===== config.mk =====
export PLATFORM = asap7
export DESIGN_NAME = debug_wb_master
export DESIGN_NICKNAME = d
export VERILOG_FILES = /design/src/rtl/debug_wb_master.sv
export SDC_FILE = /design/constraint.sdc
export NUM_CORES = 1
export LEC_CHECK = 0
export ABC_AREA = 1
export BUFFER_PORTS_ARGS = -buffer_cell BUFx2_ASAP7_75t_R
export CELL_PAD_IN_SITES_DETAIL_PLACEMENT = 0
export CELL_PAD_IN_SITES_GLOBAL_PLACEMENT = 1
export CORE_MARGIN = 1.5
export CORE_UTILIZATION = 46
export CORNER = BC
export DETAILED_ROUTE_END_ITERATION = 12
export PLACE_DENSITY = 0.87
export SYNTH_ARGS = -nofsm -noshare
export SYNTH_HDL_FRONTEND = slang
export SYNTH_SLANG_ARGS = --single-unit

===== constraint.sdc =====
# times in ps, capacitances in fF
create_clock -name wb_clk_i -period 520 [get_ports wb_clk_i]
set_input_delay 0 -clock wb_clk_i [delete_from_list [all_inputs] [get_ports wb_clk_i]]
set_output_delay 0 -clock wb_clk_i [all_outputs]
set_load 10 [all_outputs]

===== src/rtl/debug_wb_master.sv =====
// rtl/debug_wb_master.sv - byte-stream command decoder driving single-beat Wishbone cycles
module debug_wb_master #(
    parameter int TIMEOUT   = 255,
    parameter int TIMEOUT_W = 8
) (
    input  logic        wb_clk_i,
    input  logic        wb_rst_i,
    input  logic [7:0]  rx_data,
    input  logic        rx_valid,
    output logic        rx_ready,
    output logic [7:0]  tx_data,
    output logic        tx_valid,
    input  logic        tx_ready,
    output logic [31:0] wb_adr_o,
    output logic [31:0] wb_dat_o,
    input  logic [31:0] wb_dat_i,
    output logic        wb_we_o,
    output logic [3:0]  wb_sel_o,
    output logic        wb_stb_o,
    output logic        wb_cyc_o,
    input  logic        wb_ack_i,
    output logic        busy
);

    typedef enum logic [2:0] {
        S_IDLE,
        S_ADDR,
        S_DATA,
        S_BUS,
        S_RESP
    } state_t;

    localparam logic [7:0] OP_WRITE   = 8'h01;
    localparam logic [7:0] OP_READ    = 8'h02;
    localparam logic [7:0] RSP_WR_OK  = 8'h81;
    localparam logic [7:0] RSP_RD_OK  = 8'h82;
    localparam logic [7:0] RSP_WR_TMO = 8'hE1;
    localparam logic [7:0] RSP_RD_TMO = 8'hE2;
    localparam logic [7:0] RSP_BAD_OP = 8'hEE;

    // The counter value seen on the edge that completes the TIMEOUT-th bus cycle.
    localparam logic [TIMEOUT_W-1:0] TMO_LAST = TIMEOUT_W'(TIMEOUT - 1);

    state_t                 state;
    logic [1:0]             byte_cnt;
    logic [TIMEOUT_W-1:0]   tmo_cnt;
    logic [31:0]            resp_shift;
    logic [2:0]             resp_left;
    logic                   rx_fire;
    logic                   tx_fire;

    // Accept bytes only while collecting a frame; held low throughout reset.
    assign rx_ready = !wb_rst_i &&
                      (state == S_IDLE || state == S_ADDR || state == S_DATA);
    assign rx_fire  = rx_valid && rx_ready;
    assign tx_fire  = tx_valid && tx_ready;
    assign busy     = (state != S_IDLE);

    // Frame decode, bus cycle sequencing and response serialisation.
    always_ff @(posedge wb_clk_i or posedge wb_rst_i) begin
        if (wb_rst_i) begin
            state      <= S_IDLE;
            byte_cnt   <= '0;
            tmo_cnt    <= '0;
            resp_shift <= '0;
            resp_left  <= '0;
            tx_data    <= '0;
            tx_valid   <= 1'b0;
            wb_adr_o   <= '0;
            wb_dat_o   <= '0;
            wb_we_o    <= 1'b0;
            wb_sel_o   <= '0;
            wb_stb_o   <= 1'b0;
            wb_cyc_o   <= 1'b0;
        end else begin
            case (state)
                S_IDLE: begin
                    if (rx_fire) begin
                        byte_cnt <= '0;
                        if (rx_data == OP_WRITE) begin
                            wb_we_o <= 1'b1;
                            state   <= S_ADDR;
                        end else if (rx_data == OP_READ) begin
                            wb_we_o <= 1'b0;
                            state   <= S_ADDR;
                        end else begin
                            tx_data   <= RSP_BAD_OP;
                            tx_valid  <= 1'b1;
                            resp_left <= '0;
                            state     <= S_RESP;
                        end
                    end
                end

                S_ADDR: begin
                    if (rx_fire) begin
                        wb_adr_o <= {wb_adr_o[23:0], rx_data};
                        byte_cnt <= byte_cnt + 2'd1;
                        if (byte_cnt == 2'd3) begin
                            if (wb_we_o) begin
                                state <= S_DATA;
                            end else begin
                                state    <= S_BUS;
                                wb_cyc_o <= 1'b1;
                                wb_stb_o <= 1'b1;
                                wb_sel_o <= 4'hF;
                                tmo_cnt  <= '0;
                            end
                        end
                    end
                end

                S_DATA: begin
                    if (rx_fire) begin
                        wb_dat_o <= {wb_dat_o[23:0], rx_data};
                        byte_cnt <= byte_cnt + 2'd1;
                        if (byte_cnt == 2'd3) begin
                            state    <= S_BUS;
                            wb_cyc_o <= 1'b1;
                            wb_stb_o <= 1'b1;
                            wb_sel_o <= 4'hF;
                            tmo_cnt  <= '0;
                        end
                    end
                end

                S_BUS: begin
                    // Ack is checked first so it wins over a coincident timeout.
                    if (wb_ack_i) begin
                        wb_cyc_o <= 1'b0;
                        wb_stb_o <= 1'b0;
                        wb_sel_o <= '0;
                        tx_valid <= 1'b1;
                        state    <= S_RESP;
                        if (wb_we_o) begin
                            tx_data   <= RSP_WR_OK;
                            resp_left <= '0;
                        end else begin
                            tx_data    <= RSP_RD_OK;
                            resp_shift <= wb_dat_i;
                            resp_left  <= 3'd4;
                        end
                    end else if (tmo_cnt == TMO_LAST) begin
                        wb_cyc_o  <= 1'b0;
                        wb_stb_o  <= 1'b0;
                        wb_sel_o  <= '0;
                        tx_valid  <= 1'b1;
                        tx_data   <= wb_we_o ? RSP_WR_TMO : RSP_RD_TMO;
                        resp_left <= '0;
                        state     <= S_RESP;
                    end else begin
                        tmo_cnt <= tmo_cnt + 1'b1;
                    end
                end

                S_RESP: begin
                    if (tx_fire) begin
                        if (resp_left == 3'd0) begin
                            tx_valid <= 1'b0;
                            state    <= S_IDLE;
                        end else begin
                            tx_data    <= resp_shift[31:24];
                            resp_shift <= {resp_shift[23:0], 8'h00};
                            resp_left  <= resp_left - 3'd1;
                        end
                    end
                end

                default: begin
                    state <= S_IDLE;
                end
            endcase
        end
    end

endmodule


===== asap7_excerpts/config.mk =====
# Some lines of asap7/config.mk
# A value set with ?= is a default, which the design's own settings replace.
export DONT_USE_CELLS          = *x1p*_ASAP7* *xp*_ASAP7*
export DONT_USE_CELLS          += SDF* ICG*
export MIN_ROUTING_LAYER       ?= M2
export MIN_CLK_ROUTING_LAYER   ?= M4
export MAX_ROUTING_LAYER       ?= M7

===== asap7_excerpts/tech.lef =====
# Some lines of asap7/lef/asap7_tech_1x_201209.lef
LAYER M2
  TYPE ROUTING ;
  DIRECTION HORIZONTAL ;
  WIDTH 0.018 ;
  PITCH 0.045 0.036 ;
END M2
LAYER M3
  TYPE ROUTING ;
  DIRECTION VERTICAL ;
  PITCH 0.036 ;
  WIDTH 0.018 ;
END M3
LAYER M4
  TYPE ROUTING ;
  DIRECTION HORIZONTAL ;
  PITCH 0.048 ;
  WIDTH 0.024 ;
END M4
LAYER M5
  TYPE ROUTING ;
  DIRECTION VERTICAL ;
  PITCH 0.048 ;
  WIDTH 0.024 ;
END M5
LAYER M6
  TYPE ROUTING ;
  DIRECTION HORIZONTAL ;
  PITCH 0.064 ;
  WIDTH 0.032 ;
END M6
LAYER M7
  TYPE ROUTING ;
  DIRECTION VERTICAL ;
  PITCH 0.064 ;
  WIDTH 0.032 ;
  TYPE ROUTING ;
  DIRECTION VERTICAL ;
END M7
# Some lines of asap7/lef/asap7sc7p5t_28_R_1x_220121a.lef
SITE asap7sc7p5t
  CLASS CORE ;
  SIZE 0.054 BY 0.270 ;
END asap7sc7p5t

===== asap7_excerpts/setRC.tcl =====
# Some lines of asap7/setRC.tcl
# Resistance in kohm and capacitance in fF, per um of wire. Final timing uses extracted values instead.
set_layer_rc -layer M2 -resistance 4.62311E-02 -capacitance 1.84542E-01
set_layer_rc -layer M3 -resistance 3.63251E-02 -capacitance 1.53955E-01
set_layer_rc -layer M4 -resistance 2.03083E-02 -capacitance 1.89434E-01
set_layer_rc -layer M5 -resistance 1.93005E-02 -capacitance 1.71593E-01
set_layer_rc -layer M6 -resistance 1.18619E-02 -capacitance 1.76146E-01
set_layer_rc -layer M7 -resistance 1.25311E-02 -capacitance 1.47030E-01
set_wire_rc -signal -resistance 3.23151E-02 -capacitance 1.73323E-01
set_wire_rc -clock -resistance 5.13971E-02 -capacitance 1.44549E-01

===== asap7_excerpts/cells.lib =====
/* An excerpt, not the whole library; the values are those that the flow read. Cells: for some kinds
   of gate, the type with the most instances after synthesis of the first run. It also covers part
   of the worst setup path after layout of the first run. Some of that path's arcs have their delay
   table, with only the index points near the path's slews and loads. Further tables are examples,
   with their first few index points only. Units and nominal conditions, the same in each file, are
   given once. Everything else is left out. */
/* asap7/lib/NLDM/asap7sc7p5t_AO_RVT_FF_nldm_211120.lib.gz */
library (asap7sc7p5t_AO_RVT_FF_nldm_211120) {
  delay_model : table_lookup;
  capacitive_load_unit (1,ff);
  leakage_power_unit : "1pW";
  time_unit : "1ps";
  voltage_unit : "1V";
  nom_temperature : 0;
  nom_voltage : 0.77;
  operating_conditions (PVT_0P77V_0C) {
    process : 1;
    temperature : 0;
    voltage : 0.77;
  }
  cell (AO21x1_ASAP7_75t_R) {
    area : 0.08748;
    leakage_power () {
      value : 82.0151;
    }
    pin (Y) {
      direction : output;
      function : "(A1 * A2) + (B)";
      max_capacitance : 46.08;
    }
    pin (A1) {
      direction : input;
      capacitance : 0.620008;
      rise_capacitance : 0.620008;
      fall_capacitance : 0.611597;
    }
    pin (A2) {
      direction : input;
      capacitance : 0.634173;
      rise_capacitance : 0.634173;
      fall_capacitance : 0.634001;
    }
    pin (B) {
      direction : input;
      capacitance : 0.634463;
      rise_capacitance : 0.626818;
      fall_capacitance : 0.634463;
    }
  }
}
/* asap7/lib/NLDM/asap7sc7p5t_INVBUF_RVT_FF_nldm_220122.lib.gz */
library (asap7sc7p5t_INVBUF_RVT_FF_nldm_211120) {
  lu_table_template (delay_template_7x7_x1) {
    variable_1 : input_net_transition;
    variable_2 : total_output_net_capacitance;
  }
  cell (BUFx2_ASAP7_75t_R) {
    area : 0.0729;
    pin (Y) {
      direction : output;
      function : "A";
      max_capacitance : 92.16;
      timing () {
        related_pin : "A";
        timing_sense : positive_unate;
        timing_type : combinational;
        cell_rise (delay_template_7x7_x1) {
          index_1 ("20, 40");
          index_2 ("1.44, 2.88");
          values ( \
            "17.1077, 19.4002", \
            "20.8177, 23.184" \
          );
        }
      }
    }
    pin (A) {
      direction : input;
      capacitance : 0.577042;
      rise_capacitance : 0.577042;
      fall_capacitance : 0.576706;
    }
  }
  cell (INVx1_ASAP7_75t_R) {
    area : 0.04374;
    leakage_power () {
      value : 32.6162;
    }
    pin (Y) {
      direction : output;
      function : "!A";
      max_capacitance : 46.08;
    }
    pin (A) {
      direction : input;
      capacitance : 0.683716;
      rise_capacitance : 0.683678;
      fall_capacitance : 0.683716;
    }
  }
  cell (INVx2_ASAP7_75t_R) {
    area : 0.05832;
    pin (Y) {
      direction : output;
      function : "!A";
      max_capacitance : 92.16;
      timing () {
        related_pin : "A";
        timing_sense : negative_unate;
        timing_type : combinational;
        cell_fall (delay_template_7x7_x1) {
          index_1 ("160, 320");
          index_2 ("5.76, 11.52");
          values ( \
            "30.0078, 45.5245", \
            "37.5652, 58.4144" \
          );
        }
      }
    }
    pin (A) {
      direction : input;
      capacitance : 1.32045;
      rise_capacitance : 1.31949;
      fall_capacitance : 1.32045;
    }
  }
}
/* asap7/lib/NLDM/asap7sc7p5t_SIMPLE_RVT_FF_nldm_211120.lib.gz */
library (asap7sc7p5t_SIMPLE_RVT_FF_nldm_250407) {
  lu_table_template (delay_template_7x7) {
    variable_1 : input_net_transition;
    variable_2 : total_output_net_capacitance;
  }
  cell (NAND2x2_ASAP7_75t_R) {
    area : 0.1458;
    pin (Y) {
      direction : output;
      function : "(!A) + (!B)";
      max_capacitance : 92.16;
      timing () {
        related_pin : "B";
        timing_sense : negative_unate;
        timing_type : combinational;
        cell_rise (delay_template_7x7) {
          index_1 ("5, 10, 20, 40");
          index_2 ("5.76, 11.52, 23.04, 46.08, 92.16");
          values ( \
            "12.4331, 20.1678, 35.4578, 65.9191, 126.773", \
            "14.0515, 21.8378, 37.182, 67.673, 128.519", \
            "17.418, 25.23, 40.6147, 71.1516, 132.055", \
            "22.9483, 32.1045, 47.5638, 78.1597, 139.102" \
          );
        }
      }
    }
    pin (A) {
      direction : input;
      capacitance : 2.09909;
      rise_capacitance : 2.09909;
      fall_capacitance : 2.03619;
    }
    pin (B) {
      direction : input;
      capacitance : 2.22176;
      rise_capacitance : 2.21795;
      fall_capacitance : 2.22176;
    }
  }
  cell (NOR2x1_ASAP7_75t_R) {
    area : 0.08748;
    cell_leakage_power : 45.8729;
    leakage_power () {
      value : 45.8729;
    }
    pin (Y) {
      direction : output;
      function : "(!A * !B)";
      max_capacitance : 46.08;
      timing () {
        related_pin : "B";
        timing_sense : negative_unate;
        timing_type : combinational;
        cell_rise (delay_template_7x7) {
          index_1 ("5, 10, 20");
          index_2 ("1.44, 2.88");
          values ( \
            "7.93538, 11.7201", \
            "9.4301, 13.2457", \
            "11.9025, 16.3684" \
          );
        }
      }
    }
    pin (A) {
      direction : input;
      capacitance : 1.08944;
      rise_capacitance : 1.05275;
      fall_capacitance : 1.08944;
    }
    pin (B) {
      direction : input;
      capacitance : 1.10419;
      rise_capacitance : 1.10419;
      fall_capacitance : 1.10223;
    }
  }
}
/* asap7/lib/NLDM/asap7sc7p5t_SEQ_RVT_FF_nldm_220123.lib */
library (asap7sc7p5t_SEQ_RVT_FF_nldm_220123) {
  lu_table_template (delay_template_7x7) {
    variable_1 : input_net_transition;
    variable_2 : total_output_net_capacitance;
  }
  power_lut_template (passive_power_template_7x1) {
    variable_1 : input_transition_time;
  }
  cell (DFFASRHQNx1_ASAP7_75t_R) {
    area : 0.37908;
    leakage_power () {
      value : 190.671;
    }
    pin (QN) {
      direction : output;
      function : "IQN";
      max_capacitance : 46.08;
      timing () {
        related_pin : "CLK";
        timing_sense : non_unate;
        timing_type : rising_edge;
        cell_fall (delay_template_7x7) {
          index_1 ("10, 20");
          index_2 ("5.76, 11.52");
          values ( \
            "57.9249, 73.4601", \
            "60.73, 76.2625" \
          );
        }
      }
    }
    pin (CLK) {
      direction : input;
      capacitance : 0.503152;
      rise_capacitance : 0.503152;
      fall_capacitance : 0.502958;
      internal_power () {
        when : "(!D * !RESETN * !SETN * !QN)";
        rise_power (passive_power_template_7x1) {
          index_1 ("5, 10");
          values ( \
            "0.3345, 0.32966" \
          );
        }
      }
    }
    pin (D) {
      direction : input;
      capacitance : 0.623429;
      rise_capacitance : 0.623429;
      fall_capacitance : 0.620511;
    }
    pin (RESETN) {
      direction : input;
      capacitance : 0.802909;
      rise_capacitance : 0.802909;
      fall_capacitance : 0.800303;
    }
    pin (SETN) {
      direction : input;
      capacitance : 1.16446;
      rise_capacitance : 1.16211;
      fall_capacitance : 1.16446;
    }
    ff (IQN,IQNN) {
      clear : "!SETN";
      clocked_on : "CLK";
      next_state : "!D";
      preset : "!RESETN";
    }
  }
}

## Yosys cells after proc, flatten, opt, wreduce, memory -nomap -nowiden

Index checks and enable logic that the tools add are counted.

| word-level totals | value |
|---|---|
| register bits | 127 |
| input port bits | 45 |
| output and inout port bits | 82 |

| cells by class | value |
|---|---|
| $add $sub $neg | 3 |
| reductions and logical operators | 25 |
| equality and inequality tests | 25 |
| muxes and demuxes | 74 |

Operators by type and width:

| kind | number |
|---|---|
| 2-to-1 mux 32 bit | 4 |
| 2-to-1 mux 8 bit | 14 |
| one-hot mux 32 bit (2 select lines) | 1 |
| 2-to-1 mux 3 bit | 19 |
| one-hot mux 8 bit (3 select lines) | 2 |
| 2-to-1 mux 4 bit | 7 |
| inequality test 2 bit (second input constant) | 13 |
| AND reduction 7 bit | 3 |
| 2-to-1 mux 1 bit | 17 |
| AND reduction 8 bit | 2 |
| one-hot mux 3 bit (5 select lines) | 1 |
| one-hot mux 4 bit (3 select lines) | 1 |
| one-hot mux 3 bit (3 select lines) | 1 |
| nonzero test 3 bit | 3 |
| adder 8 x 1 -> 8 bit (second input constant) | 1 |
| == test 8 x 1 -> 1 bit (second input constant) | 1 |
| == test 8 x 2 -> 1 bit (second input constant) | 1 |
| == test 8 bit (second input constant) | 1 |
| 2-to-1 mux 2 bit | 4 |
| == test 3 x 2 -> 1 bit (second input constant) | 2 |
| zero test 3 bit | 2 |
| inequality test 2 x 1 -> 1 bit (second input constant) | 3 |
| one-hot mux 1 bit (3 select lines) | 2 |
| AND reduction 3 bit | 2 |
| 14 further kinds | 20 |

## Logic depth before layout (Yosys ltp)

Gate-level depths: netlist of the first run.

| logic depth | value |
|---|---|
| word-level depth | 7 |
| depth in mapped cells | 11 |
| gate-level depth less buffers | 9 |

## Least setup slack after synthesis of the first run

Ideal clock, no wire load.

| timing path | value |
|---|---|
| path type | input port to flip-flop |
| start point | input wb_rst_i |
| end point | register wb_dat_o[10] |
| arrival | 406.4 ps |
| slack | 98.8 ps |
| cell stages on the path | 7 |
| cell sequence | INVx1 AND3x1 BUFx3 NAND2x2 BUFx3 NOR2x1 AO21x1 |

| on the way | value |
|---|---|
| word-level cells in the longest chain between the ends | 4 |

RTL lines:

| what | RTL line | source |
|---|---|---|
| from (decl) | 7 | `input logic wb_rst_i,` |
| zero test 1 bit (no line) | n/a |  |
| logical AND 1 bit | 53 | `assign rx_ready = !wb_rst_i &&` |
| logical AND 1 bit | 55 | `assign rx_fire = rx_valid && rx_ready;` |
| AND reduction 2 bit (no line) | n/a |  |
| to (signal assigned) | 115 | `wb_dat_o <= {wb_dat_o[23:0], rx_data};` |
| to (decl) | 15 | `output logic [31:0] wb_dat_o,` |

Every way passes these cells.
A chain may end at the register's enable or synchronous reset.

## Worst setup path in the final report of the first run

| timing path | value |
|---|---|
| start point | register state[2] |
| end point | register resp_shift[6] |

| on the way | value |
|---|---|
| word-level cells in the longest chain between the ends | 3 |
| elaborated cells on any way between the ends | 9 |
| those cells by class | 6 x eq/ne; 1 x mux; 2 x reduce/logical |

RTL lines:

| what | RTL line | source |
|---|---|---|
| from (decl) | 44 | `state_t state;` |
| from (signal assigned) | 62 | `state <= S_IDLE;` |
| from (signal assigned) | 82 | `state <= S_ADDR;` |
| from (signal assigned) | 85 | `state <= S_ADDR;` |
| == test 3 x 2 -> 1 bit or == test 3 bit (tied branches) | 76 | `case (state)` |
| inequality test 2 bit (no line) or nonzero test 2 bit (tied branches) | n/a |  |
| AND reduction 5 bit (no line) | n/a |  |
| to (signal assigned) | 140 | `resp_shift <= wb_dat_i;` |
| to (signal assigned) | 163 | `resp_shift <= {resp_shift[23:0], 8'h00};` |
| to (decl) | 47 | `logic [31:0] resp_shift;` |

Several ways; a longest one is shown, not always the timed one.

## Use of the excerpt's cells after synthesis of the first run

Cells by type:

| library cell | number | total area (µm²) |
|---|---|---|
| NOR2x1 | 134 | 11.722 |
| DFFASRHQNx1 | 123 | 46.627 |
| INVx1 | 117 | 5.118 |
| AO21x1 | 104 | 9.098 |
| BUFx2 | 15 | 1.094 |
| NAND2x2 | 5 | 0.729 |
| INVx2 | 2 | 0.117 |
| types not in the excerpt (24) | 193 | 22.774 |
| total | 693 | 97.278 |

## Cell delays on the worst setup path of the routed design of the first run

Loads are pin plus wire capacitance. Wire resistance can move a delay away from a plain table lookup.

| start of the path | value |
|---|---|
| path type | flip-flop to flip-flop |
| clock arrival at the launching flip-flop | 64.6 ps |

Arc by arc:

| library cell | pins | transitions | input wire delay (ps) | input slew (ps) | output load (fF) | arc delay (ps) | arrival at the output (ps) |
|---|---|---|---|---|---|---|---|
| DFFASRHQNx1 | CLK -> QN | rise -> fall | 0.0 | 11.9 | 10.52 | 70.8 | 135.4 |
| INVx2 | A -> Y | fall -> rise | 0.8 | 66.8 | 4.49 | 22.5 | 158.8 |
| NOR2x2 | B -> Y | rise -> fall | 0.3 | 29.4 | 2.32 | 11.8 | 170.8 |
| NAND2x2 | B -> Y | fall -> rise | 0.2 | 22.2 | 9.31 | 22.6 | 193.7 |
| NOR2x2 | B -> Y | rise -> fall | 0.6 | 34.9 | 2.58 | 13.1 | 207.3 |
| NOR2x1 | B -> Y | fall -> rise | 0.3 | 15.1 | 1.86 | 11.9 | 219.6 |
| NOR2x1 | B -> Y | rise -> fall | 0.1 | 19.3 | 2.24 | 13.5 | 233.1 |
| NAND2x2 | B -> Y | fall -> rise | 0.1 | 17.9 | 44.77 | 60.4 | 293.6 |
| INVx2 | A -> Y | rise -> fall | 17.9 | 161.1 | 10.94 | 43.0 | 354.4 |
| OAI22x1 | A1 -> Y | fall -> rise | 2.1 | 63.9 | 0.79 | 15.1 | 371.6 |
| BUFx2 | A -> Y | rise -> rise | 0.1 | 27.1 | 0.67 | 17.2 | 388.8 |

| end of the path | value |
|---|---|
| arrival | 388.9 ps |
| required time | 568.3 ps |
| slack | 179.4 ps |

==> run metrics, run 1 <==
status completed; Final Hold Fails 0; setup tns final 0 ps; layout net count 1147; clock buffer count from CTS 17; Reg2Reg Depth 10; Area contributors post-synth DFFASRHQNx1, NOR2x1, AO21x1, INVx1, OAI21x1; H-Tree Depth 4; FF+latch count, synth 123; Top Ports 127; vias per cell 5.83; Logic pwr share 7.1%; sequential share of the synthesized area 47.9%; GR Overflow Total 0; fin cells 1221; dpl cell area 111 um^2; Total Routed Length 1950 um; global placement routability congestion 0.543; clock share of power 60.1%; initial core utilization 46.8%; Worst Hold End state[2]; initial drt markers 129; final instance area 130 um^2; vias in the first global route 6781; placed cell count 1013; GRT Overall Usage 7.98%; WP data arrival 389 ps; r2r setup slk 179 ps; chip height 17.5 um; M3 WL 987 um; total core area 208 um^2; final setup vio count 0; period utilisation layout 65.5%; Sw Pwr 0.199 mW; Synth Area per Inst 0.140 um^2; Netlist cell types 31; Worst Skew 7.31 ps; DPL Wire Length 1310 um; die width 17.5 um; Setup crit end kind flip-flop; switch share 29.2%; Reg-to-Reg Start state[2]; Post-CTS Resized 0; Slew Limit Headroom 31.4%; ANT cells 0; WL per Instance 1.60 um; WS Path Type flip-flop to flip-flop; hold path depth 6; peak supply drop 0.00242 V; CTS tree done; routed wire length on M4 180 um; IO buf count 126; Site Rows 53; internal power 0.483 mW; synthesis warning total 1; die area 308 um^2; Synth area leader DFFASRHQNx1; Remaining DRCs 0; Setup crit start kind flip-flop; Hold WC Path Type input port to flip-flop; area added between synthesis and finish 33.8%; largest net degree at the start of global routing 68; Final Worst Setup Slack 179 ps; CP Data Required Time 568 ps; Reg2Reg Capture Point resp_shift[6]; min Tclk post-route 341 ps; first-pass GRT wire length 3170 um; Worst Path Max Fanout 37; CTS max path bufs 2; routed vias 7121; layout cell share with drive strength beyond 1 33.3%; Setup WS pre-CTS 201 ps; Core Util, Final 62.6%; measured slew at the worst slew-check pin 220 ps; Power Dens Cells 5240 nW/um^2; post-route ant nets 0; CTS Root Cell BUFx4; Post-Syn Area 97.3 um^2; Reg power frac 32.8%; CTS clk-pin slew, worst paths 12 ps; Gate Count Post-Synth 693; M2 wire length 714 um; Lkg Pwr 72.4 nW; Yosys top cell area share 47.9%; Hold Crit Start tx_ready; CTS sink count 123; Slew Limit Fails 0; unrepaired setup endpoints after global routing false; Worst-Skew Late Latency 65 ps; 1st-pass router iterations 4; max-cap violations 0; Fmax 2.94 GHz
==> Yosys cell counts, drive strengths merged <==
| master | number |
|---|---|
| AND2 | 6 |
| AND3 | 4 |
| AND4 | 1 |
| AO21 | 104 |
| AOI21 | 28 |
| AOI211 | 1 |
| AOI22 | 1 |
| BUF | 38 |
| DFFASRHQN | 123 |
| INV | 123 |
| NAND2 | 44 |
| NAND3 | 19 |
| NOR2 | 141 |
| NOR3 | 2 |
| OA21 | 4 |
| OA211 | 1 |
| OAI21 | 43 |
| OAI22 | 8 |
| TIEHI | 1 |
| XOR2 | 1 |
==> how the worst max path moves through the flow <==
stage / start / depth (start not counted) / slack (ps) / endpoint
6_report: state[2] / 10 / 179 / resp_shift[6]
4_1_cts: state[2] / 11 / 189 / resp_shift[27]
3_5_place_dp: state[2] / 10 / 201 / resp_shift[27]
5_1_grt: state[2] / 11 / 168 / resp_shift[26]
2_1_floorplan: wb_rst_i / 7 / 99 / wb_dat_o[10]
3_3_place_gp: state[2] / 10 / 207 / resp_shift[27]
==> what timing repair did <==
item | 4_1_cts | 5_1_grt
hold buffers | 176 | 0
hold endpoints to repair | 111 | 0
setup buffers | 0 | 0
==> per-stage QoR <==
| step | hold slack [ps] | total power, mW |
|---|---|---|
| floorplan | 1.02 | 0.249 |
| global placement | 13.4 | 0.258 |
| detailed placement | 13.6 | 0.258 |
| CTS | 0.281 | 0.685 |
| global route | 1.53 | 0.701 |
| finish | 1.62 | 0.683 |
==> cell usage in the layout, fill, tap and decap left out, types with 5 or more instances in the layout <==
cell type    Yosys  layout
AND2x2           6       6
NOR2x2           7       7
OAI21x1         43      43
NAND2x2          5       6
NOR2x1         134     134
AOI21x1         28      28
INVx1          117     116
INVx4            2       5
DFFASRHQNx1    123     123
BUFx10           0      16
AO21x1         104     104
BUFx2           15     302
NAND3x1         18      18
INVx5            0       5
TIEHIx1          1     123
NAND2x1         39      38
OAI22x1          8       8
==> critical path, stage by stage, from the launching register on <==
cell	delay, ps
DFFASRHQNx1	71
INVx2	23
NOR2x2	12
NAND2x2	23
NOR2x2	13
NOR2x1	12
NOR2x1	14
NAND2x2	60
INVx2	43
OAI22x1	15
BUFx2	17
==> power groups by stage <==
| stage | sequential, mW | clock [mW] | combinational (mW) |
|---|---|---|---|
| floorplan | 0.231 | 0 | 0.0177 |
| global placement | 0.230 | 0 | 0.0284 |
| detailed placement | 0.230 | 0 | 0.0283 |
| global route | 0.224 | 0.426 | 0.0511 |
| finish | 0.224 | 0.410 | 0.0484 |
| CTS | 0.224 | 0.413 | 0.0473 |
==> logic make-up (layout without fill, tap and decap cells) <==
kind of cell    after synthesis  count (layout)  share of synthesized area [%]
other cells                   1             123                         0.0450
simple gates                217             217                           22.0
flops                       123             123                           47.9
compound gates              190             190                           19.9
xor+xnor                      1               1                          0.165
buf+inv                     161             461                           9.97
==> routing by layer <==
layer  global-route usage (%)  share of wire, %
M7                          0                 0
M6                          0                 0
M5                       2.29               3.6
M4                       2.92               9.2
M3                       16.5                51
M2                       17.2                37
==> area by class of cell <==
type / count / area [um^2]
clock buffer: 20 / 4.07
multi-input combinational: 408 / 41.0
sequential: 123 / 46.6
timing repair buffer: 306 / 22.5
tie: 123 / 5.38
fill: 1090 / 77.7
clock inverter: 12 / 1.84
tap: 106 / 3.09
inverter: 123 / 5.66
==> registers in the layout (all words and copies together), names as in the netlist <==
name	count
resp_shift	32
tx_data	8
state	3
wb_dat_o	32
byte_cnt	2
wb_adr_o	32
tx_valid	1
wb_we_o	1
wb_sel_o	1
tmo_cnt	8
resp_left	3
Note: power is estimated with default switching activity, not from simulation.
==> run 2: changes to the inputs <==
Settings changed: ABC_AREA 1 to 0, CORE_UTILIZATION 46 to 45, PLACE_DENSITY 0.87 to 0.85.
Clock period 520 ps to 320 ps, I/O delays scaled along.
==> run metrics, run 2 <==
Setup WS pre-CTS 54.9 ps (was 201 ps); hold slack -3.93 ps (was 1.62 ps); Reg-to-Reg Start state[1] (was state[2]); Worst-Skew Late Latency 61 ps (was 65 ps); 1st-pass router iterations 4 (unchanged); Total Routed Length 2170 um (was 1950 um); routed vias 7374 (was 7121); WS Path Type flip-flop to flip-flop (unchanged); total core area 194 um^2 (was 208 um^2); Fmax 3.64 GHz (was 2.94 GHz); initial drt markers 204 (was 129); Power Dens Cells 32500 nW/um^2 (was 5240 nW/um^2); Reg2Reg Depth 6 (was 10); DPL Wire Length 1420 um (was 1310 um); Synth top cells by count DFFASRHQNx1, INVx1, AO21x1, OA21x2, BUFx2 (was NOR2x1, DFFASRHQNx1, INVx1, AO21x1, OAI21x1); die area 293 um^2 (was 308 um^2); Final Worst Setup Slack 45.4 ps (was 179 ps); Slew Limit Fails 0 (unchanged); Hold WC Path Type input port to async pin (was input port to flip-flop); final setup vio count 0 (unchanged); Largest regs resp_shift x32, wb_adr_o x32, wb_dat_o x32 (unchanged); chip height 17.1 um (was 17.5 um); final instance area 121 um^2 (was 130 um^2); CTS clk-pin slew, worst paths 11 ps (was 12 ps); Post-synth top flop DFFASRHQNx1 (unchanged); Area contributors post-synth DFFASRHQNx1, OA21x2, AO21x1, INVx1, AOI21x1 (was DFFASRHQNx1, NOR2x1, AO21x1, INVx1, OAI21x1); Lkg Pwr 58.9 nW (was 72.4 nW); Worst Path Max Fanout 13 (was 37); Netlist cell types 32 (was 31); GRT Overall Usage 8.84% (was 7.98%); CP Data Required Time 366 ps (was 568 ps); failing checks negative hold slack; initial core utilization 46.2% (was 46.8%); peak supply drop 0.00958 V (was 0.00242 V); Setup crit start kind flip-flop (unchanged); GR Overflow Total 0 (unchanged); Worst Skew 3.59 ps (was 7.31 ps); clock buffer count from CTS 17 (unchanged); largest net degree at the start of global routing 124 (was 68); Setup crit end kind flip-flop (unchanged); most frequent cells in the layout BUFx2, DFFASRHQNx1, TIEHIx1 (was BUFx2, NOR2x1, DFFASRHQNx1, TIEHIx1, INVx1); Final Hold Fails 1 (was 0); ANT cells 0 (unchanged); Top Ports 127 (unchanged); sequential share of the synthesized area 52.0% (was 47.9%); most common cell after layout, fill and taps aside BUFx2 (unchanged); WP data arrival 321 ps (was 389 ps); setup tns final 0 ps (unchanged); Post-Syn Area 89.7 um^2 (was 97.3 um^2); Gate Count Post-Synth 615 (was 693); Reg2Reg Capture Point resp_shift[6] (unchanged); Site Rows 51 (was 53); area added between synthesis and finish 35.1% (was 33.8%); WL per Instance 1.94 um (was 1.60 um); FF+latch count, synth 123 (unchanged); die width 17.1 um (was 17.5 um); measured slew at the worst slew-check pin 281 ps (was 220 ps); min Tclk post-route 275 ps (was 341 ps); vias in the first global route 6801 (was 6781); status finished, violations left (was completed); count leader, synth DFFASRHQNx1 (was NOR2x1); first-pass GRT wire length 3460 um (was 3170 um); max-cap violations 0 (unchanged); synthesis warning total 1 (unchanged); H-Tree Depth 4 (unchanged); dpl cell area 105 um^2 (was 111 um^2); CTS max path bufs 2 (unchanged); global placement routability congestion 0.565 (was 0.543); CTS sink count 123 (unchanged); Synth Area per Inst 0.146 um^2 (was 0.140 um^2); Yosys top cell area share 52.0% (was 47.9%); post-route ant nets 0 (unchanged); Slew Limit Headroom 12.2% (was 31.4%); r2r setup slk 45 ps (was 179 ps); layout net count 1048 (was 1147); CTS Root Cell BUFx4 (unchanged); CTS tree done (unchanged); Remaining DRCs 0 (unchanged); layout cell share with drive strength beyond 1 42.8% (was 33.3%); Synth area leader DFFASRHQNx1 (unchanged); unrepaired setup endpoints after global routing false (unchanged); IO buf count 126 (unchanged); Synth async-reset ratio 100% (unchanged); period utilisation layout 85.8% (was 65.5%); vias per cell 6.60 (was 5.83)
-- run 2: cell types whose count changed after synthesis, sizes merged, moves of 23 or more --
cell   before  now
NOR2      141    3
OA21        4   70
OAI21      43   12
AO21      104   78
OA211       1   24
-- run 2: how the worst max path moves through the flow --
stage | start | endpoint
2_1_floorplan | wb_rst_i | wb_adr_o[10]
3_3_place_gp | state[1] | resp_shift[13]
3_5_place_dp | state[1] | resp_shift[19]
4_1_cts | state[1] | resp_shift[6]
5_1_grt | state[1] | resp_shift[6]
6_report | state[1] | resp_shift[6]
-- run 2: repair_timing --
action                                 4_1_cts  5_1_grt
hold buffers                               154        0
endpoints found under the hold margin      182        0
setup buffers                                0        0
gates resized for setup                      0        0
-- run 2: report_power, final --
part,internal (mW),leakage (nW),switching (mW)
clock network,0.384,4.55,0.252
logic,0.793,39.7,1.38
registers,0.975,14.7,0.155
total,2.15,58.9,1.79
-- run 2: metal layers --
layer  global-route usage, %  vias up  wire (um)
M1                         -     2746          -
M5                      2.41        0         64
M6                         0        0          0
M4                      2.77       81        215
M2                      19.8     4049        773
M7                         0        -          0
M3                      18.2      498       1120
-- run 2: worst max-delay path: stages (launching register included) --
cell	delay, ps
DFFASRHQNx1	66
NOR2x1	32
AND3x1	41
AOI21x1	50
BUFx6f	29
AO32x1	21
BUFx2	14
-- run 2: cell type report --
type | instances | area (um^2)
Clock buffer | 22 | 4.26
Clock inverter | 9 | 0.744
Fill cell | 963 | 73.0
Inverter | 107 | 4.71
Multi-Input combinational cell | 340 | 34.9
Sequential cell | 123 | 46.6
Tap cell | 102 | 2.97
Tie cell | 123 | 5.38
Timing Repair Buffer | 291 | 21.5
-- run 2: cell families after synthesis --
kind of cell	Yosys count	share of synthesized area, %
compound gates	237	27.5
buf+inv	151	9.01
flops	123	52.0
simple gates	101	11.1
xor+xnor	2	0.358
other cells	1	0.0488
-- run 2: stage by stage --
| stage | total power [mW] | utilization (%) | instances |
|---|---|---|---|
| 3_5_place_dp | 3.22 | 54.0 | 932 |
| 5_1_grt | 4.05 | 62.4 | 1117 |
| 3_3_place_gp | 3.20 | 54.0 | 932 |
| 6_report | 3.94 | 62.4 | 1117 |
| 4_1_cts | 3.94 | 62.4 | 1117 |
| 2_1_floorplan | 2.91 | - | 737 |
==> run 3: changes to the inputs <==
Settings changed: CORE_MARGIN 1.5 to 1.
==> run metrics, run 3 (synthesis gave the netlist of run 2 again) <==
status completed (was finished, violations left); Hold WC Path Type input port to flip-flop (was input port to async pin); CTS max path bufs 2 (unchanged); period utilisation layout 90.2% (was 85.8%); CTS sink count 123 (unchanged); first-pass GRT wire length 3360 um (was 3460 um); Slew Limit Fails 0 (unchanged); Reg2Reg Depth 6 (unchanged); post-route ant nets 0 (unchanged); Setup crit start kind flip-flop (unchanged); Lkg Pwr 59.5 nW (was 58.9 nW); WL per Instance 1.86 um (was 1.94 um); CP Data Required Time 367 ps (was 366 ps); H-Tree Depth 4 (unchanged); postcts setup bufs 0 (unchanged); Reg-to-Reg Start state[1] (unchanged); unrepaired setup endpoints after global routing false (unchanged); setup tns final 0 ps (unchanged); CTS Root Cell BUFx4 (unchanged); routed wire length on M4 218 um (was 215 um); Final Hold Fails 0 (was 1); final setup vio count 0 (unchanged); Worst Skew 4.34 ps (was 3.59 ps); IO buf count 126 (unchanged); initial drt markers 312 (was 204); Core Util, Final 63.0% (was 62.4%); Setup crit end kind flip-flop (unchanged); WP data arrival 336 ps (was 321 ps); Top Ports 127 (unchanged); M2 wire length 699 um (was 773 um); Worst Path Max Fanout 24 (was 13); WS Path Type flip-flop to flip-flop (unchanged); vias in the first global route 6973 (was 6801); total core area 193 um^2 (was 194 um^2); clock buffer count from CTS 17 (unchanged); vias per cell 6.52 (was 6.60); most common cell after layout, fill and taps aside BUFx2 (unchanged); Power Dens Cells 32300 nW/um^2 (was 32500 nW/um^2); die width 16.1 um (was 17.1 um); peak supply drop 0.00909 V (was 0.00958 V); chip height 16.1 um (was 17.1 um); 1st-pass router iterations 4 (unchanged); Slew Limit Headroom 54.2% (was 12.2%); layout cell share with drive strength beyond 1 42.9% (was 42.8%); fillers 965 (was 963); global placement routability congestion 0.572 (was 0.565); Site Rows 51 (unchanged); CTS clk-pin slew, worst paths 11 ps (about the same); ANT cells 0 (unchanged); CTS tree done (unchanged); die area 260 um^2 (was 293 um^2); DPL Wire Length 1360 um (was 1420 um); Worst Hold End resp_shift[20]; measured slew at the worst slew-check pin 146 ps (was 281 ps); Worst-Skew Late Latency 62 ps (was 61 ps); largest net degree at the start of global routing 124 (unchanged); Total Routed Length 2090 um (was 2170 um); Hold Crit Start wb_dat_i[20]; max-cap violations 0 (unchanged); min Tclk post-route 289 ps (was 275 ps); area added between synthesis and finish 35.7% (was 35.1%); GR Overflow Total 0 (unchanged); Remaining DRCs 0 (unchanged); initial core utilization 46.4% (was 46.2%); GRT Overall Usage 9.89% (was 8.84%); M3 WL 1080 um (was 1120 um); Reg2Reg Capture Point resp_shift[17] (was resp_shift[6]); hold path depth 7; routed vias 7307 (was 7374); layout net count 1053 (was 1048); Fmax 3.46 GHz (was 3.64 GHz); r2r setup slk 31 ps (was 45 ps); Largest regs resp_shift x32, wb_adr_o x32, wb_dat_o x32 (unchanged); most frequent cells in the layout BUFx2, DFFASRHQNx1, TIEHIx1 (unchanged)
==> run 3: per-layer routing <==
layer | vias up | GRT usage [%] | part of all wire (%)
M1 | 2754 | - | -
M2 | 3953 | 21.7 | 33
M3 | 498 | 20.2 | 52
M4 | 98 | 2.83 | 10
M5 | 4 | 3.72 | 4.4
M6 | 0 | 0 | 0
M7 | - | 0 | 0
==> run 3: metrics by stage <==
stage                     hold WS (ps)  area [um^2]  std cells  setup slack, ps  total power, mW
after floorplan                   1.95         95.0        737             39.1             2.91
after global placement            17.4          105        931             61.0             3.19
after detailed placement          17.4          105        931             52.6             3.21
after CTS                       0.0342          121       1116             37.3             3.93
after global routing             0.648          122       1120             24.2             4.05
final                             1.81          122       1120             31.2             3.94
==> run 3: worst max-delay path: stages (launching register included) <==
cell	delay (ps)
DFFASRHQNx1	66
NOR2x1	32
AND3x1	40
AO21x1	54
OA211x2	49
AOI21x1	10
BUFx2	16
==> run 3: cell type report <==
| cell class | count | area, um^2 | share of cell area (%) |
|---|---|---|---|
| Inverter | 107 | 4.71 | 3.87 |
| Clock buffer | 24 | 4.55 | 3.74 |
| Sequential cell | 123 | 46.6 | 38.3 |
| Tie cell | 123 | 5.38 | 4.42 |
| Multi-Input combinational cell | 340 | 34.9 | 28.7 |
| Timing Repair Buffer | 296 | 22.1 | 18.2 |
| Tap cell | 102 | 2.97 | 2.44 |
| Clock inverter | 5 | 0.408 | 0.335 |
==> run 3: how the worst max path moves through the flow <==
stage	startpoint	end	slack, ps	cells past startpoint
floorplan	wb_rst_i	wb_adr_o[10]	39	6
global placement	state[1]	resp_shift[15]	61	5
detailed placement	state[1]	resp_shift[15]	53	5
CTS	state[1]	resp_shift[17]	37	6
global route	state[1]	resp_shift[17]	24	6
finish	state[1]	resp_shift[17]	31	6
==> run 3: report_power, final <==
group / switching, mW / internal, mW
Sequential: 0.152 / 0.974
Clock: 0.235 / 0.398
Combinational: 1.38 / 0.796
==> run 3: what timing repair did <==
action / 4_1_cts / 5_1_grt
gates resized for setup: 0 / 0
hold endpoints to repair: 182 / 39
hold buffers: 156 / 3
